This design was run with a modified .lib file in place of the original IHP SG13G2 PDK's. Gate delays, capacitances and power were changed (see the excerpt below), so these are not the results of the original IHP SG13G2. The PDK's .lef, .gds and wire RC files are unchanged.

File: src/rtl/scan_ctrl_pkg.sv
// -----------------------------------------------------------------------------
// scan_ctrl_pkg
// Shared definitions for the scan chain controller:
//   - scan_state_e : controller FSM state encodings
//   - OP_DUMP/OP_LOAD : host command op codes
//   - CNT_W / DATA_W : bit-counter and host data widths
// -----------------------------------------------------------------------------
package scan_ctrl_pkg;

  // Controller FSM states; encodings are fixed so they can be probed externally.
  typedef enum logic [1:0] {
    StIdle  = 2'd0,
    StShift = 2'd1,
    StResp  = 2'd2
  } scan_state_e;

  // Host command op codes.
  localparam logic OP_DUMP = 1'b0;  // non-destructive read
  localparam logic OP_LOAD = 1'b1;  // write new chain contents

  // Bit counter width; large enough to reach CHAIN_LEN without wrapping.
  localparam int unsigned CNT_W = 6;

  // Host command / response word width.
  localparam int unsigned DATA_W = 32;

endpackage

File: src/rtl/scan_bit_counter.sv
// -----------------------------------------------------------------------------
// scan_bit_counter
// Counts shift cycles of one scan operation and flags the last one.
//
// Ports:
//   i_clk    : clock, rising edge
//   i_reset  : synchronous active-high reset (count -> 0)
//   i_clr    : clear count to 0 (command accept)
//   i_en     : advance count by one (shift cycle)
//   o_done   : count == CHAIN_LEN-1, i.e. the current cycle is the final shift
// -----------------------------------------------------------------------------
module scan_bit_counter
  import scan_ctrl_pkg::*;
#(
  parameter int unsigned CHAIN_LEN = 32
) (
  input  logic i_clk,
  input  logic i_reset,
  input  logic i_clr,
  input  logic i_en,
  output logic o_done
);

  localparam logic [CNT_W-1:0] LastCount = CNT_W'(CHAIN_LEN - 1);

  logic [CNT_W-1:0] r_count;

  // The counter is cleared on every accept and advanced at most CHAIN_LEN
  // times per operation, so with CHAIN_LEN <= 32 it tops out at 32 and never
  // wraps within an operation.
  always_ff @(posedge i_clk) begin
    if (i_reset || i_clr) begin
      r_count <= '0;
    end else if (i_en) begin
      r_count <= r_count + 1'b1;
    end
  end

  assign o_done = (r_count == LastCount);

endmodule

File: src/rtl/scan_ctrl.sv
// -----------------------------------------------------------------------------
// scan_ctrl
// Host-driven scan chain controller. A host command either dumps the chain
// (non-destructive: serial-out is recirculated into serial-in) or loads new
// contents; in both cases the chain contents present before the operation are
// captured and returned as a response word.
//
// Ports:
//   i_clk        : sole clock, rising edge
//   i_reset      : synchronous active-high reset; aborts any operation
//   i_cmd_valid  : host command request
//   o_cmd_ready  : controller idle and able to accept a command
//   i_cmd_op     : OP_DUMP / OP_LOAD
//   i_cmd_data   : LOAD value, bit 0 enters the chain first
//   o_rsp_valid  : response word available
//   i_rsp_ready  : host accepts response
//   o_rsp_data   : chain contents captured before the operation, zero-extended
//   o_scan_sen   : scan enable to the chain
//   o_scan_ce    : scan clock-enable to the chain
//   o_scan_sin   : serial data into the chain (enters at bit CHAIN_LEN-1)
//   i_scan_sout  : serial data out of the chain (chain bit 0)
//   o_dut_hold   : high whenever not idle; freezes the functional logic
// -----------------------------------------------------------------------------
module scan_ctrl
  import scan_ctrl_pkg::*;
#(
  parameter int unsigned CHAIN_LEN = 32  // legal range 1..32
) (
  input  logic              i_clk,
  input  logic              i_reset,
  input  logic              i_cmd_valid,
  output logic              o_cmd_ready,
  input  logic              i_cmd_op,
  input  logic [DATA_W-1:0] i_cmd_data,
  output logic              o_rsp_valid,
  input  logic              i_rsp_ready,
  output logic [DATA_W-1:0] o_rsp_data,
  output logic              o_scan_sen,
  output logic              o_scan_ce,
  output logic              o_scan_sin,
  input  logic              i_scan_sout,
  output logic              o_dut_hold
);

  // ---------------------------------------------------------------------------
  // Declarations
  // ---------------------------------------------------------------------------
  scan_state_e            r_state;
  scan_state_e            w_state_next;

  logic                   r_op;
  logic [DATA_W-1:0]      r_data;      // LOAD bits, shifted so bit 0 is the next to send
  logic [CHAIN_LEN-1:0]   r_cap;       // capture shift register
  logic [CHAIN_LEN-1:0]   w_cap_next;
  logic [DATA_W-1:0]      r_rsp_data;
  logic [DATA_W-1:0]      w_rsp_ext;

  logic                   w_accept;
  logic                   w_shift;
  logic                   w_done;

  // ---------------------------------------------------------------------------
  // Shift-cycle counter
  // ---------------------------------------------------------------------------
  scan_bit_counter #(
    .CHAIN_LEN (CHAIN_LEN)
  ) u_bit_counter (
    .i_clk   (i_clk),
    .i_reset (i_reset),
    .i_clr   (w_accept),
    .i_en    (w_shift),
    .o_done  (w_done)
  );

  // ---------------------------------------------------------------------------
  // Capture path: the chain's bit 0 appears on sout first, so shifting right
  // with sout entering at the top leaves chain bit i in capture bit i after
  // CHAIN_LEN shifts.
  // ---------------------------------------------------------------------------
  if (CHAIN_LEN == 1) begin : g_cap_single
    assign w_cap_next = i_scan_sout;
  end else begin : g_cap_multi
    assign w_cap_next = {i_scan_sout, r_cap[CHAIN_LEN-1:1]};
  end

  // The final capture bit is folded in combinationally so the response word is
  // complete in the same edge that enters RESP.
  always_comb begin
    w_rsp_ext                 = '0;
    w_rsp_ext[CHAIN_LEN-1:0]  = w_cap_next;
  end

  // ---------------------------------------------------------------------------
  // FSM next-state and outputs
  // ---------------------------------------------------------------------------
  always_comb begin
    w_state_next = r_state;
    w_accept     = 1'b0;
    w_shift      = 1'b0;
    o_cmd_ready  = 1'b0;
    o_rsp_valid  = 1'b0;
    o_scan_sen   = 1'b0;
    o_scan_ce    = 1'b0;
    o_scan_sin   = 1'b0;
    o_dut_hold   = 1'b1;

    unique case (r_state)
      StIdle: begin
        o_cmd_ready = 1'b1;
        o_dut_hold  = 1'b0;
        if (i_cmd_valid) begin
          w_accept     = 1'b1;
          w_state_next = StShift;
        end
      end

      StShift: begin
        w_shift    = 1'b1;
        o_scan_sen = 1'b1;
        o_scan_ce  = 1'b1;
        // DUMP recirculates so the chain ends up unchanged after a full rotation.
        o_scan_sin = (r_op == OP_LOAD) ? r_data[0] : i_scan_sout;
        if (w_done) begin
          w_state_next = StResp;
        end
      end

      StResp: begin
        o_rsp_valid = 1'b1;
        if (i_rsp_ready) begin
          w_state_next = StIdle;
        end
      end

      default: begin
        w_state_next = StIdle;
      end
    endcase
  end

  assign o_rsp_data = r_rsp_data;

  // ---------------------------------------------------------------------------
  // State registers
  // ---------------------------------------------------------------------------
  always_ff @(posedge i_clk) begin
    if (i_reset) begin
      r_state    <= StIdle;
      r_op       <= OP_DUMP;
      r_data     <= '0;
      r_cap      <= '0;
      r_rsp_data <= '0;
    end else begin
      r_state <= w_state_next;

      if (w_accept) begin
        r_op   <= i_cmd_op;
        r_data <= i_cmd_data;
      end else if (w_shift) begin
        r_data <= {1'b0, r_data[DATA_W-1:1]};
      end

      if (w_shift) begin
        r_cap <= w_cap_next;
      end

      if (w_shift && w_done) begin
        r_rsp_data <= w_rsp_ext;
      end
    end
  end

endmodule

File: config.mk
export PLATFORM = ihp-sg13g2
export DESIGN_NAME = scan_ctrl
export DESIGN_NICKNAME = d
export VERILOG_FILES = /design/src/rtl/scan_ctrl_pkg.sv /design/src/rtl/scan_bit_counter.sv /design/src/rtl/scan_ctrl.sv
export SDC_FILE = /design/constraint.sdc
export NUM_CORES = 1
export LEC_CHECK = 0
export BUFFER_PORTS_ARGS = -buffer_cell sg13g2_buf_2
export CORE_MARGIN = 22
export CORE_UTILIZATION = 56
export DETAILED_ROUTE_END_ITERATION = 8
export HOLD_SLACK_MARGIN = 0.1
export LIB_FILES = /design/modified/sg13g2_stdcell_typ_1p20V_25C.lib
export PLACE_DENSITY = 0.85
export SLEW_MARGIN = 20
export SYNTH_ARGS = -nofsm -noshare
export SYNTH_HDL_FRONTEND = slang
export SYNTH_HIERARCHICAL = 1
export SYNTH_SLANG_ARGS = --single-unit
File: constraint.sdc
create_clock -name i_clk -period 2.7 [get_ports i_clk]
set_input_delay 0.27 -clock i_clk [delete_from_list [all_inputs] [get_ports i_clk]]
set_output_delay 0.27 -clock i_clk [all_outputs]
set_load 0.005 [all_outputs]
File: ihp-sg13g2_excerpts/config.mk
# From ihp-sg13g2/config.mk (excerpt)
# A value set with ?= is a default, which the design's own settings replace.
export DONT_USE_CELLS += \
sg13g2_lgcp_1 \
sg13g2_sighold \
sg13g2_slgcp_1 \
sg13g2_dfrbp_2
export IO_PLACER_V ?= Metal2
export IO_PLACER_H ?= Metal3
export MIN_ROUTING_LAYER    ?= Metal2
export MAX_ROUTING_LAYER    ?= Metal5
File: ihp-sg13g2_excerpts/tech.lef
# From ihp-sg13g2/lef/sg13g2_tech.lef (excerpt)
LAYER Metal2
  TYPE ROUTING ;
  DIRECTION VERTICAL ;
  PITCH 0.48 ;
  WIDTH 0.20 ;
END Metal2
LAYER Metal3
  TYPE ROUTING ;
  DIRECTION HORIZONTAL ;
  PITCH 0.42 ;
  WIDTH 0.20 ;
END Metal3
LAYER Metal4
  TYPE ROUTING ;
  DIRECTION VERTICAL ;
  PITCH 0.48 ;
  WIDTH 0.20 ;
END Metal4
LAYER Metal5
  TYPE ROUTING ;
  DIRECTION HORIZONTAL ;
  PITCH 0.42 ;
  WIDTH 0.20 ;
END Metal5
# From ihp-sg13g2/lef/sg13g2_stdcell.lef (excerpt)
SITE CoreSite
  CLASS CORE ;
  SIZE 0.48 BY 3.78 ;
END CoreSite
File: ihp-sg13g2_excerpts/setRC.tcl
# From ihp-sg13g2/setRC.tcl (excerpt)
# Resistance in kohm and capacitance in pF, per um of wire. Final timing uses extracted values instead.
set_layer_rc -layer Metal2 -resistance 2.53519E-03 -capacitance 1.69121E-04
set_layer_rc -layer Metal3 -resistance 1.54329E-03 -capacitance 1.82832E-04
set_layer_rc -layer Metal4 -resistance 6.31424E-04 -capacitance 1.66454E-04
set_layer_rc -layer Metal5 -resistance 6.84051E-04 -capacitance 8.57431E-05
set_wire_rc -signal -resistance 2.07259E-03 -capacitance 1.73072E-04
set_wire_rc -clock -resistance 2.48603E-03 -capacitance 1.44812E-04
File: ihp-sg13g2_excerpts/modified/cells.lib
/* modified .lib (not the original values) */
/* An excerpt, not the whole library; the values are the modified ones that the flow read. Cells:
   for some kinds of gate, the type with the most instances after synthesis. Some cells of the worst
   setup path after layout are included. Delay tables are given for some arcs of that path, cut to
   the rows and columns near its slews and loads. The other tables are samples, cut to their first
   index points. Other cells, attributes and tables are omitted. */
/* /design/modified/sg13g2_stdcell_typ_1p20V_25C.lib (modified) */
library (sg13g2_stdcell_typ_1p20V_25C) {
  delay_model : table_lookup;
  capacitive_load_unit (1,pf);
  leakage_power_unit : "1pW";
  time_unit : "1ns";
  voltage_unit : "1V";
  nom_voltage : 1.2;
  power_lut_template (POWER_7x7ds1) {
    variable_1 : input_transition_time;
    variable_2 : total_output_net_capacitance;
  }
  lu_table_template (TIMING_DELAY_7x7ds1) {
    variable_1 : input_net_transition;
    variable_2 : total_output_net_capacitance;
  }
  power_lut_template (passive_POWER_7x1ds1) {
    variable_1 : input_transition_time;
  }
  cell (sg13g2_a21oi_1) {
    area : 9.072;
    cell_leakage_power : 40.0669;
    pin (Y) {
      direction : "output";
      function : "!((A1*A2)+B1)";
      max_capacitance : 0.3;
      timing () {
        related_pin : "A1";
        timing_sense : negative_unate;
        timing_type : combinational;
        cell_rise (TIMING_DELAY_7x7ds1) {
          index_1 ("0.0186, 0.0966, 0.174");
          index_2 ("0.001, 0.0234, 0.039");
          values ( \
            "0.0605142, 0.230527, 0.346669", \
            "0.0937157, 0.272399, 0.389089", \
            "0.11189, 0.307603, 0.425777" \
          );
        }
      }
      internal_power () {
        related_pin : "B1";
        rise_power (POWER_7x7ds1) {
          index_1 ("0.0186, 0.0966");
          index_2 ("0.001, 0.0234, 0.039");
          values ( \
            "0.00149925, 0.00179838, 0.00177079", \
            "0.00145951, 0.00163201, 0.00166412" \
          );
        }
      }
    }
    pin (A1) {
      direction : "input";
      capacitance : 0.00337559;
    }
    pin (A2) {
      direction : "input";
      capacitance : 0.00341543;
    }
    pin (B1) {
      direction : "input";
      capacitance : 0.00322368;
    }
  }
  cell (sg13g2_and2_1) {
    area : 9.072;
    cell_leakage_power : 67.4289;
    pin (X) {
      direction : "output";
      function : "(A*B)";
      max_capacitance : 0.3;
      timing () {
        related_pin : "A";
        timing_sense : positive_unate;
        timing_type : combinational;
        cell_rise (TIMING_DELAY_7x7ds1) {
          index_1 ("0.0186, 0.0966");
          index_2 ("0.001, 0.0234");
          values ( \
            "0.114695, 0.233692", \
            "0.170383, 0.291064" \
          );
        }
      }
    }
    pin (A) {
      direction : "input";
      capacitance : 0.00322905;
    }
    pin (B) {
      direction : "input";
      capacitance : 0.00322087;
    }
  }
  cell (sg13g2_buf_1) {
    area : 7.2576;
    cell_leakage_power : 77.2219;
    pin (X) {
      direction : "output";
      function : "A";
      max_capacitance : 0.3;
      timing () {
        related_pin : "A";
        timing_sense : positive_unate;
        timing_type : combinational;
        cell_rise (TIMING_DELAY_7x7ds1) {
          index_1 ("0.0186, 0.0966, 0.174, 0.3294");
          index_2 ("0.039, 0.0648");
          values ( \
            "0.239925, 0.348537", \
            "0.291241, 0.399682", \
            "0.323658, 0.432281", \
            "0.371741, 0.479873" \
          );
        }
      }
    }
    pin (A) {
      direction : "input";
      capacitance : 0.00242183;
    }
  }
  cell (sg13g2_buf_2) {
    area : 9.072;
    pin (X) {
      direction : "output";
      function : "A";
      max_capacitance : 0.6;
      timing () {
        related_pin : "A";
        timing_sense : positive_unate;
        timing_type : combinational;
        cell_rise (TIMING_DELAY_7x7ds1) {
          index_1 ("0.0966, 0.174, 0.3294, 0.6408");
          index_2 ("0.001, 0.0468, 0.078");
          values ( \
            "0.141198, 0.248732, 0.314744", \
            "0.177777, 0.287548, 0.353662", \
            "0.230716, 0.346873, 0.41191", \
            "0.303415, 0.434501, 0.498856" \
          );
        }
      }
    }
    pin (A) {
      direction : "input";
      capacitance : 0.00280261;
    }
  }
  cell (sg13g2_dfrbpq_1) {
    area : 48.9888;
    cell_leakage_power : 183.786;
    pin (Q) {
      direction : "output";
      function : "IQ";
      max_capacitance : 0.3;
      timing () {
        related_pin : "CLK";
        timing_sense : non_unate;
        timing_type : rising_edge;
        cell_rise (TIMING_DELAY_7x7ds1) {
          index_1 ("0.0186, 0.0966, 0.174");
          index_2 ("0.0234, 0.039, 0.0648");
          values ( \
            "0.303532, 0.362875, 0.461337", \
            "0.355792, 0.415294, 0.513265", \
            "0.390793, 0.450279, 0.548236" \
          );
        }
      }
    }
    pin (CLK) {
      direction : "input";
      capacitance : 0.00365598;
      internal_power () {
        rise_power (passive_POWER_7x1ds1) {
          index_1 ("0.0186, 0.0966, 0.174");
          values ( \
            "0.00629668, 0.00607648, 0.00609153" \
          );
        }
      }
    }
    pin (D) {
      direction : "input";
      capacitance : 0.0018739;
    }
    pin (RESET_B) {
      direction : "input";
      capacitance : 0.00671439;
    }
    ff (IQ,IQN) {
      clear : "RESET_B'";
      clocked_on : "CLK";
      next_state : "D";
    }
  }
  cell (sg13g2_inv_1) {
    area : 5.4432;
    cell_leakage_power : 27.0914;
    pin (Y) {
      direction : "output";
      function : "!(A)";
      max_capacitance : 0.3;
    }
    pin (A) {
      direction : "input";
      capacitance : 0.00341227;
    }
  }
  cell (sg13g2_inv_8) {
    area : 18.144;
    pin (Y) {
      direction : "output";
      function : "!(A)";
      max_capacitance : 2.4;
      timing () {
        related_pin : "A";
        timing_sense : negative_unate;
        timing_type : combinational;
        cell_rise (TIMING_DELAY_7x7ds1) {
          index_1 ("0.0966, 0.174, 0.3294");
          index_2 ("0.001, 0.1872");
          values ( \
            "0.0396655, 0.16766", \
            "0.0483164, 0.212075", \
            "0.0582507, 0.280383" \
          );
        }
      }
    }
    pin (A) {
      direction : "input";
      capacitance : 0.0267163;
    }
  }
  cell (sg13g2_nand2_1) {
    area : 7.2576;
    cell_leakage_power : 45.4975;
    pin (Y) {
      direction : "output";
      function : "!(A*B)";
      max_capacitance : 0.3;
      internal_power () {
        related_pin : "B";
        rise_power (POWER_7x7ds1) {
          index_1 ("0.0186, 0.0966");
          index_2 ("0.001, 0.0234");
          values ( \
            "0.00174552, 0.00187754", \
            "0.00160901, 0.00175573" \
          );
        }
      }
    }
    pin (A) {
      direction : "input";
      capacitance : 0.00366513;
    }
    pin (B) {
      direction : "input";
      capacitance : 0.00378221;
    }
  }
  cell (sg13g2_nand2_2) {
    area : 10.8864;
    pin (Y) {
      direction : "output";
      function : "!(A*B)";
      max_capacitance : 0.6;
      timing () {
        related_pin : "B";
        timing_sense : negative_unate;
        timing_type : combinational;
        cell_fall (TIMING_DELAY_7x7ds1) {
          index_1 ("0.0966, 0.174, 0.3294");
          index_2 ("0.0468, 0.078");
          values ( \
            "0.202482, 0.28246", \
            "0.240027, 0.323628", \
            "0.301666, 0.395303" \
          );
        }
      }
    }
    pin (A) {
      direction : "input";
      capacitance : 0.00710136;
    }
    pin (B) {
      direction : "input";
      capacitance : 0.00725568;
    }
  }
  cell (sg13g2_nor2_1) {
    area : 7.2576;
    cell_leakage_power : 29.8525;
    pin (Y) {
      direction : "output";
      function : "!(A+B)";
      max_capacitance : 0.3;
      timing () {
        related_pin : "A";
        timing_sense : negative_unate;
        timing_type : combinational;
        cell_rise (TIMING_DELAY_7x7ds1) {
          index_1 ("0.0186, 0.0966");
          index_2 ("0.001, 0.0234, 0.039");
          values ( \
            "0.0696335, 0.287042, 0.436075", \
            "0.108914, 0.338706, 0.488241" \
          );
        }
      }
    }
    pin (A) {
      direction : "input";
      capacitance : 0.0031319;
    }
    pin (B) {
      direction : "input";
      capacitance : 0.00300663;
    }
  }
  cell (sg13g2_o21ai_1) {
    area : 9.072;
    cell_leakage_power : 93.7136;
    pin (Y) {
      direction : "output";
      function : "!((A1+A2)*B1)";
      max_capacitance : 0.3;
      timing () {
        related_pin : "A1";
        timing_sense : negative_unate;
        timing_type : combinational;
        cell_rise (TIMING_DELAY_7x7ds1) {
          index_1 ("0.0186, 0.0966");
          index_2 ("0.001, 0.0234");
          values ( \
            "0.103604, 0.346622", \
            "0.14779, 0.39685" \
          );
        }
      }
    }
    pin (A1) {
      direction : "input";
      capacitance : 0.00384357;
    }
    pin (A2) {
      direction : "input";
      capacitance : 0.00380828;
    }
    pin (B1) {
      direction : "input";
      capacitance : 0.00365898;
    }
  }
  cell (sg13g2_or3_2) {
    area : 14.5152;
    cell_leakage_power : 119.269;
    pin (X) {
      direction : "output";
      function : "(A+B+C)";
      max_capacitance : 0.6;
      timing () {
        related_pin : "A";
        timing_sense : positive_unate;
        timing_type : combinational;
        cell_rise (TIMING_DELAY_7x7ds1) {
          index_1 ("0.0186, 0.0966, 0.174");
          index_2 ("0.001, 0.0468, 0.078");
          values ( \
            "0.07149, 0.142201, 0.184371", \
            "0.113515, 0.184905, 0.226953", \
            "0.143625, 0.216961, 0.258887" \
          );
        }
      }
    }
    pin (A) {
      direction : "input";
      capacitance : 0.00338725;
    }
    pin (B) {
      direction : "input";
      capacitance : 0.00330322;
    }
    pin (C) {
      direction : "input";
      capacitance : 0.00313969;
    }
  }
  cell (sg13g2_tiehi) {
    area : 7.2576;
    cell_leakage_power : 27.2911;
    pin (L_HI) {
      direction : "output";
      function : "1";
    }
  }
  cell (sg13g2_xnor2_1) {
    area : 14.5152;
    cell_leakage_power : 75.9591;
    pin (Y) {
      direction : "output";
      function : "!(A^B)";
      max_capacitance : 0.3;
      timing () {
        related_pin : "A";
        timing_sense : non_unate;
        timing_type : combinational;
        cell_rise (TIMING_DELAY_7x7ds1) {
          index_1 ("0.0186, 0.0966, 0.174");
          index_2 ("0.001, 0.0234");
          values ( \
            "0.083226, 0.285215", \
            "0.125365, 0.334432", \
            "0.151542, 0.376942" \
          );
        }
      }
    }
    pin (A) {
      direction : "input";
      capacitance : 0.00579044;
    }
    pin (B) {
      direction : "input";
      capacitance : 0.00524096;
    }
  }
}
# results with the modified .lib
### Yosys cells after proc, flatten, opt, wreduce, memory -nomap -nowiden

Index checks and enable logic that the tools add are counted.

* bits in registers: 105
* output and inout port bits: 38
* logic and storage cells: 32

* add/sub/neg operators: 1
* equality and inequality tests: 6
* muxes and demuxes: 14
* reductions and logical operators: 5

Operator list (count)
* $mux W32: 2
* $mux W1: 8
* $add A6 B1 Y6 const B: 1
* $eq A6 B5 Y1 const B: 1
* $mux W2: 3
* $ne A2 B2 Y1 const B: 3
* $pmux W2 S3: 1
* $reduce_and A3 Y1: 1
* $eq A2 B1 Y1 const B: 1
* $eq A2 B2 Y1 const B: 1
* $logic_not A2 Y1: 1
* $reduce_bool A2 Y1: 1
* $logic_and A1 B1 Y1: 1
* $logic_or A1 B1 Y1: 1

### Logic depth before layout (Yosys ltp)

* depth in word-level cells: 4
* mapped depth: 9
* depth with buffers taken out: 6

### Cells and area by module

Netlist, hierarchy kept.

Modules (own cells, without submodules)
* scan_ctrl: times used 1, cells an instance 475, area an instance 8059.6 um2
* scan_bit_counter: times used 1, cells an instance 30, area an instance 526.2 um2

### Worst setup path after synthesis

OpenSTA, ideal clock, no wires.

* path type: register -> register
* from: register u_bit_counter.r_count[0]
* to: register r_rsp_data[10] (netlist: o_rsp_data[10])
* arrival time: 1.662 ns
* setup slack: 0.850 ns
* cell stages (with the launch flop): 8
* buffers on the path: 2
* cells stage by stage: dfrbpq_1 nand4_1 nor3_1 and2_1 buf_4 buf_8 nand2_1 a21oi_1

* longest elaborated chain between the ends: 2

RTL lines
* from (decl): RTL line scan_bit_counter.sv:26 `logic [CNT_W-1:0] r_count;`
* from (signal assigned): RTL line scan_bit_counter.sv:35 `r_count <= r_count + 1'b1;`
* $eq A6 B5 Y1: RTL line scan_bit_counter.sv:39 `assign o_done = (r_count == LastCount);`
* net w_done: RTL line scan_ctrl.sv:60 `logic w_done;`
* $logic_and A1 B1 Y1: RTL line scan_ctrl.sv:167 `if (w_shift && w_done) begin`
* to (signal assigned): RTL line scan_ctrl.sv:168 `r_rsp_data <= w_rsp_ext;`
* to (decl): RTL line scan_ctrl.sv:55 `logic [DATA_W-1:0] r_rsp_data;`

The timed path passes the listed nets, and every way through them passes these cells.
A chain may end at the register's enable or synchronous reset.

### Worst setup path in the final report

* from: register r_state[0]
* to: output port o_scan_ce

* longest elaborated chain between the ends: 2

RTL lines
* from (decl): RTL line scan_ctrl.sv:48 `scan_state_e r_state;`
* from (signal assigned): RTL line scan_ctrl.sv:148 `r_state <= StIdle;`
* from (signal assigned): RTL line scan_ctrl.sv:154 `r_state <= w_state_next;`
* $eq A2 B1 Y1: RTL line scan_ctrl.sv:107 `unique case (r_state)`
* $mux W1: RTL line scan_ctrl.sv:107
* to (decl): RTL line scan_ctrl.sv:39 `output logic o_scan_ce,`

No other way between the ends.

### The excerpt's cells in the synthesized netlist

Instances and area
* nand2_1: count 162, total area 1175.7 um2
* dfrbpq_1: count 104, total area 5094.8 um2
* a21oi_1: count 99, total area 898.1 um2
* inv_1: count 34, total area 185.1 um2
* buf_1: count 25, total area 181.4 um2
* buf_2: count 5, total area 45.4 um2
* o21ai_1: count 5, total area 45.4 um2
* nor2_1: count 5, total area 36.3 um2
* xnor2_1: count 3, total area 43.5 um2
* nand2_2: count 2, total area 21.8 um2
* tiehi: count 2, total area 14.5 um2
* inv_8: count 1, total area 18.1 um2
* or3_2: count 1, total area 14.5 um2
* and2_1: count 1, total area 9.1 um2
* other types (13): count 56, total area 802.0 um2
* total: count 505, total area 8585.7 um2

### Worst setup path after layout, arc by arc

With extracted wires. A load is pins plus wire; the timer also models wire resistance, so a delay can differ from the table's value at that load.

* path type: register -> output
* clock arrival at the launching flip-flop: 0.5522 ns

Arc by arc
* dfrbpq_1: pins CLK->Q, transitions rise->rise, wire delay to the input 0.0000 ns, slew at the input 0.0662 ns, fanout 8, load capacitance 0.0443 pF, cell delay 0.4148 ns, arrival at the output 0.9670 ns
* nand2_2: pins B->Y, transitions rise->fall, wire delay to the input 0.0006 ns, slew at the input 0.2525 ns, fanout 7, load capacitance 0.0546 pF, cell delay 0.2930 ns, arrival at the output 1.2606 ns
* inv_8: pins A->Y, transitions fall->rise, wire delay to the input 0.0006 ns, slew at the input 0.2277 ns, fanout 8, load capacitance 0.0429 pF, cell delay 0.0928 ns, arrival at the output 1.3540 ns
* buf_1: pins A->X, transitions rise->rise, wire delay to the input 0.0004 ns, slew at the input 0.0776 ns, fanout 7, load capacitance 0.0399 pF, cell delay 0.2818 ns, arrival at the output 1.6362 ns
* buf_1: pins A->X, transitions rise->rise, wire delay to the input 0.0011 ns, slew at the input 0.2531 ns, fanout 8, load capacitance 0.0401 pF, cell delay 0.3524 ns, arrival at the output 1.9897 ns
* buf_2: pins A->X, transitions rise->rise, wire delay to the input 0.0007 ns, slew at the input 0.2554 ns, fanout 1, load capacitance 0.0077 pF, cell delay 0.2221 ns, arrival at the output 2.2125 ns

* arrival time: 2.2126 ns
* data required time: 2.4300 ns
* setup slack: 0.2174 ns

# results with the modified .lib
==> metrics.md <==
| Metric | Value |
|---|---|
| Aggregate negative setup slack | 0 ns |
| Setup crit end kind | output port |
| Outcome | complete, but fails checks |
| Type of the worst min-delay path | input pin to flip-flop |
| Via count | 4026 |
| Pwr dens | 193 nW/µm² |
| Pleak | 149 nW |
| Multiplexer area fraction after synthesis | 0% |
| Yosys top cell by area | dfrbpq_1 |
| Reg2reg start | r_state[0]$_SDFFE_PP0P_ |
| Library cells used by synthesis | 27 |
| Layout cell share with drive strength beyond 1 | 14.1% |
| Critical Path Fanout Max | 8 |
| CP startpoint | r_state[0]$_SDFFE_PP0P_ |
| Failing checks | max-fanout violations |
| #FFs+latches synth | 104 |
| Final Worst Setup Slack | 0.217 ns |
| Synth top cells by count | nand2_1 (162), dfrbpq_1 (104), a21oi_1 (99), inv_1 (34), a221oi_1 (31) |
| Clock slew at reported path FFs | 0.07 ns |
| Slowest cell on the critical path | dfrbpq_1 |
| Post-layout minimum cycle time | 2.48 ns |
| Crit path capture | o_scan_ce |
| Synth warnings | 4 |
| Initial antenna violation count | 0 |
| Main combinational cell family by area after synthesis | simple AND/OR/NAND/NOR gates |
| IO buf count | 75 |
| Clk sinks | 104 |
| First-iteration detailed-routing DRC count | 235 |
| Die Span Y | 168 µm |
| Clock tree root driver cell | buf_4 |
| Post-synthesis sequential area ratio | 59.3% |
| Antenna-violating nets left | 0 |
| RD Place Congestion | 0.527 |
| Residual DRC count | 0 |
| Tapcells | 0 |
| Worst Max-Slew Pin Slew | 0.306 ns |
| Fmax | 0.403 GHz |
| Cells after Synth | 505 |
| IO Pins | 76 |
| Core footprint | 14900 µm² |
| Place WS | 0.306 ns |
| Final setup fails | 0 |
| Initial Utilization | 57.5% |
| Post-synth top flop | dfrbpq_1 |
| WS Path Type | flip-flop to output port |
| Final Cycle Share | 91.9% |
| Clock latency on the worst-skew pair | 0.56 ns |
| GRT Overall Usage | 7.96% |
| Pre-antenna DRT Iters | 4 |
| Syn_area_per_cell | 17.0 µm² |
| Complex-gate fraction of the synthesized area | 16.2% |
| CTS Buffer Depth | 2 |
| Slew margin rel. | 87.8% |
| Area grow syn2layout | 29.6% |
| Final wirelength | 16100 µm |
| Share of the synthesized area in the top cell type | 59.3% |
| Worst path max stage delay | 0.41 ns |
| # placed instances | 703 |
| Non-filler cells, final | 764 |
| Hold Fails Final Rpt | 0 |
| Post-Syn Area | 8590 µm² |
| PostCTS Resize Cnt | 0 |
| RSZ-0062 raised after global routing | false |
| Max-fanout violation count | 1 |
| Synth top area cells | dfrbpq_1 (59%), nand2_1 (14%), a21oi_1 (10%) |
| H-tree level count | 4 |
| R2R cell count | 7 |
| Xor-xnor portion of the synthesized cell area | 0.676% |
| Flop2flop setup slack | 0.23 ns |
| Worst vdd ir | 3130 µV |
| Maxcap violations | 0 |
| Worst Setup Start Kind | flip-flop |
| Simple-gate portion of the synthesized area | 16.2% |
| DIE AREA | 28200 µm² |
| Worst EP arrival | 2.21 ns |
| Total grt overflow | 0 |
| Die Width | 168 µm |
| Largest net degree at the start of global routing | 17 |
| Final Max Tran Viols | 0 |
| RR Endpoint | r_data[14]$_SDFFE_PP0P_ |
| Rows | 32 |
| Worst Path Required | 2.43 ns |
| HPWL after detailed placement | 11800 µm |
| Worst-case clock skew | 0.00652 ns |
| Vias in the first global route | 4191 |
| Most Frequent Cell on Critical Path | buf_1 |
| First-pass GRT wire length | 26300 µm |
| Most numerous cell in the Yosys netlist | nand2_1 |
| Nets@finish | 796 |
| Total CTS buffers | 17 |
| CTS tree | done |
| Ant. Diodes | 0 |
| Via density per instance | 5.27 |
| CP cell instances | nand2_2 > inv_8 > buf_1 > buf_1 > buf_2 |
| DR WL/cell | 21.1 µm |
==> where the power goes <==
group / internal [mW] / switching [mW] / total [mW]
Combinational: 0.0522 / 0.121 / 0.173
Clock: 0.322 / 0.427 / 0.748
Sequential: 1.21 / 0.0186 / 1.22
Total: 1.58 / 0.566 / 2.14
==> cell families after synthesis <==
family          Yosys count
other cells               2
simple gates            185
xor+xnor                  4
flops                   104
compound gates          135
buf+inv                  75
==> what timing repair did <==
action / 4_1_cts / 5_1_grt
hold buffers: 36 / 0
endpoints found under the hold margin: 34 / 0
setup buffers: 0 / 0
==> per-layer routing <==
layer   routed length [µm]  track usage [%]
Metal5                   0                0
Metal3                6330             11.2
Metal2                9310             21.9
Metal4                 475           0.0482
==> worst min-delay path by stage <==
stage	from	to	cells past startpoint
6_report	i_cmd_data[0]	r_data[0]$_SDFFE_PP0P_	3
4_1_cts	i_cmd_data[0]	r_data[0]$_SDFFE_PP0P_	3
2_1_floorplan	r_cap[1]$_SDFFE_PP0P_	o_rsp_data[0]$_SDFFE_PP0P_	2
5_1_grt	i_cmd_data[16]	r_data[16]$_SDFFE_PP0P_	3
3_5_place_dp	o_rsp_data[17]$_SDFFE_PP0P_	o_rsp_data[17]$_SDFFE_PP0P_	2
3_3_place_gp	o_rsp_data[15]$_SDFFE_PP0P_	o_rsp_data[15]$_SDFFE_PP0P_	2
==> metrics by stage <==
step	power, mW	instance area, µm²	util (%)	hold WS, ns
6_report	2.14	11100	74.6	0.157
5_1_grt	2.24	11100	74.6	0.126
4_1_cts	2.16	11100	74.6	0.139
3_5_place_dp	1.39	10000	67.2	0.410
3_3_place_gp	1.38	10000	67.2	0.405
2_1_floorplan	1.35	9330	-	0.391
==> layout by cell type, fill, tap and decap left out, drive strengths merged, types with 6 or more instances in the layout <==
cell           n
dfrbpq       104
buf          159
inv           37
a221oi        31
a21oi         99
nor2           6
nand2        164
tiehi        104
dlygate4sd3   36
==> critical path: cells and delay by family, from the launching register on <==
kind	cells	cell delay [ns]
flip-flops	1	0.41
buffers and inverters	4	0.94
AND/OR/NAND/NOR	1	0.29
==> cell type report <==
| type | count | area, µm² |
|---|---|---|
| inverter | 37 | 225 |
| multi-input combinational | 324 | 2840 |
| sequential | 104 | 5090 |
| tie | 104 | 755 |
| clock buffer | 25 | 508 |
| fill | 642 | 3800 |
| timing repair buffer | 170 | 1700 |
==> flip-flops by register name, summed over array words and instances (netlist names) <==
name	count
r_data	32
r_op	1
r_state	2
u_bit_counter/r_count	6
r_cap	31
o_rsp_data	32
Note: power is estimated with default switching activity, not from simulation.
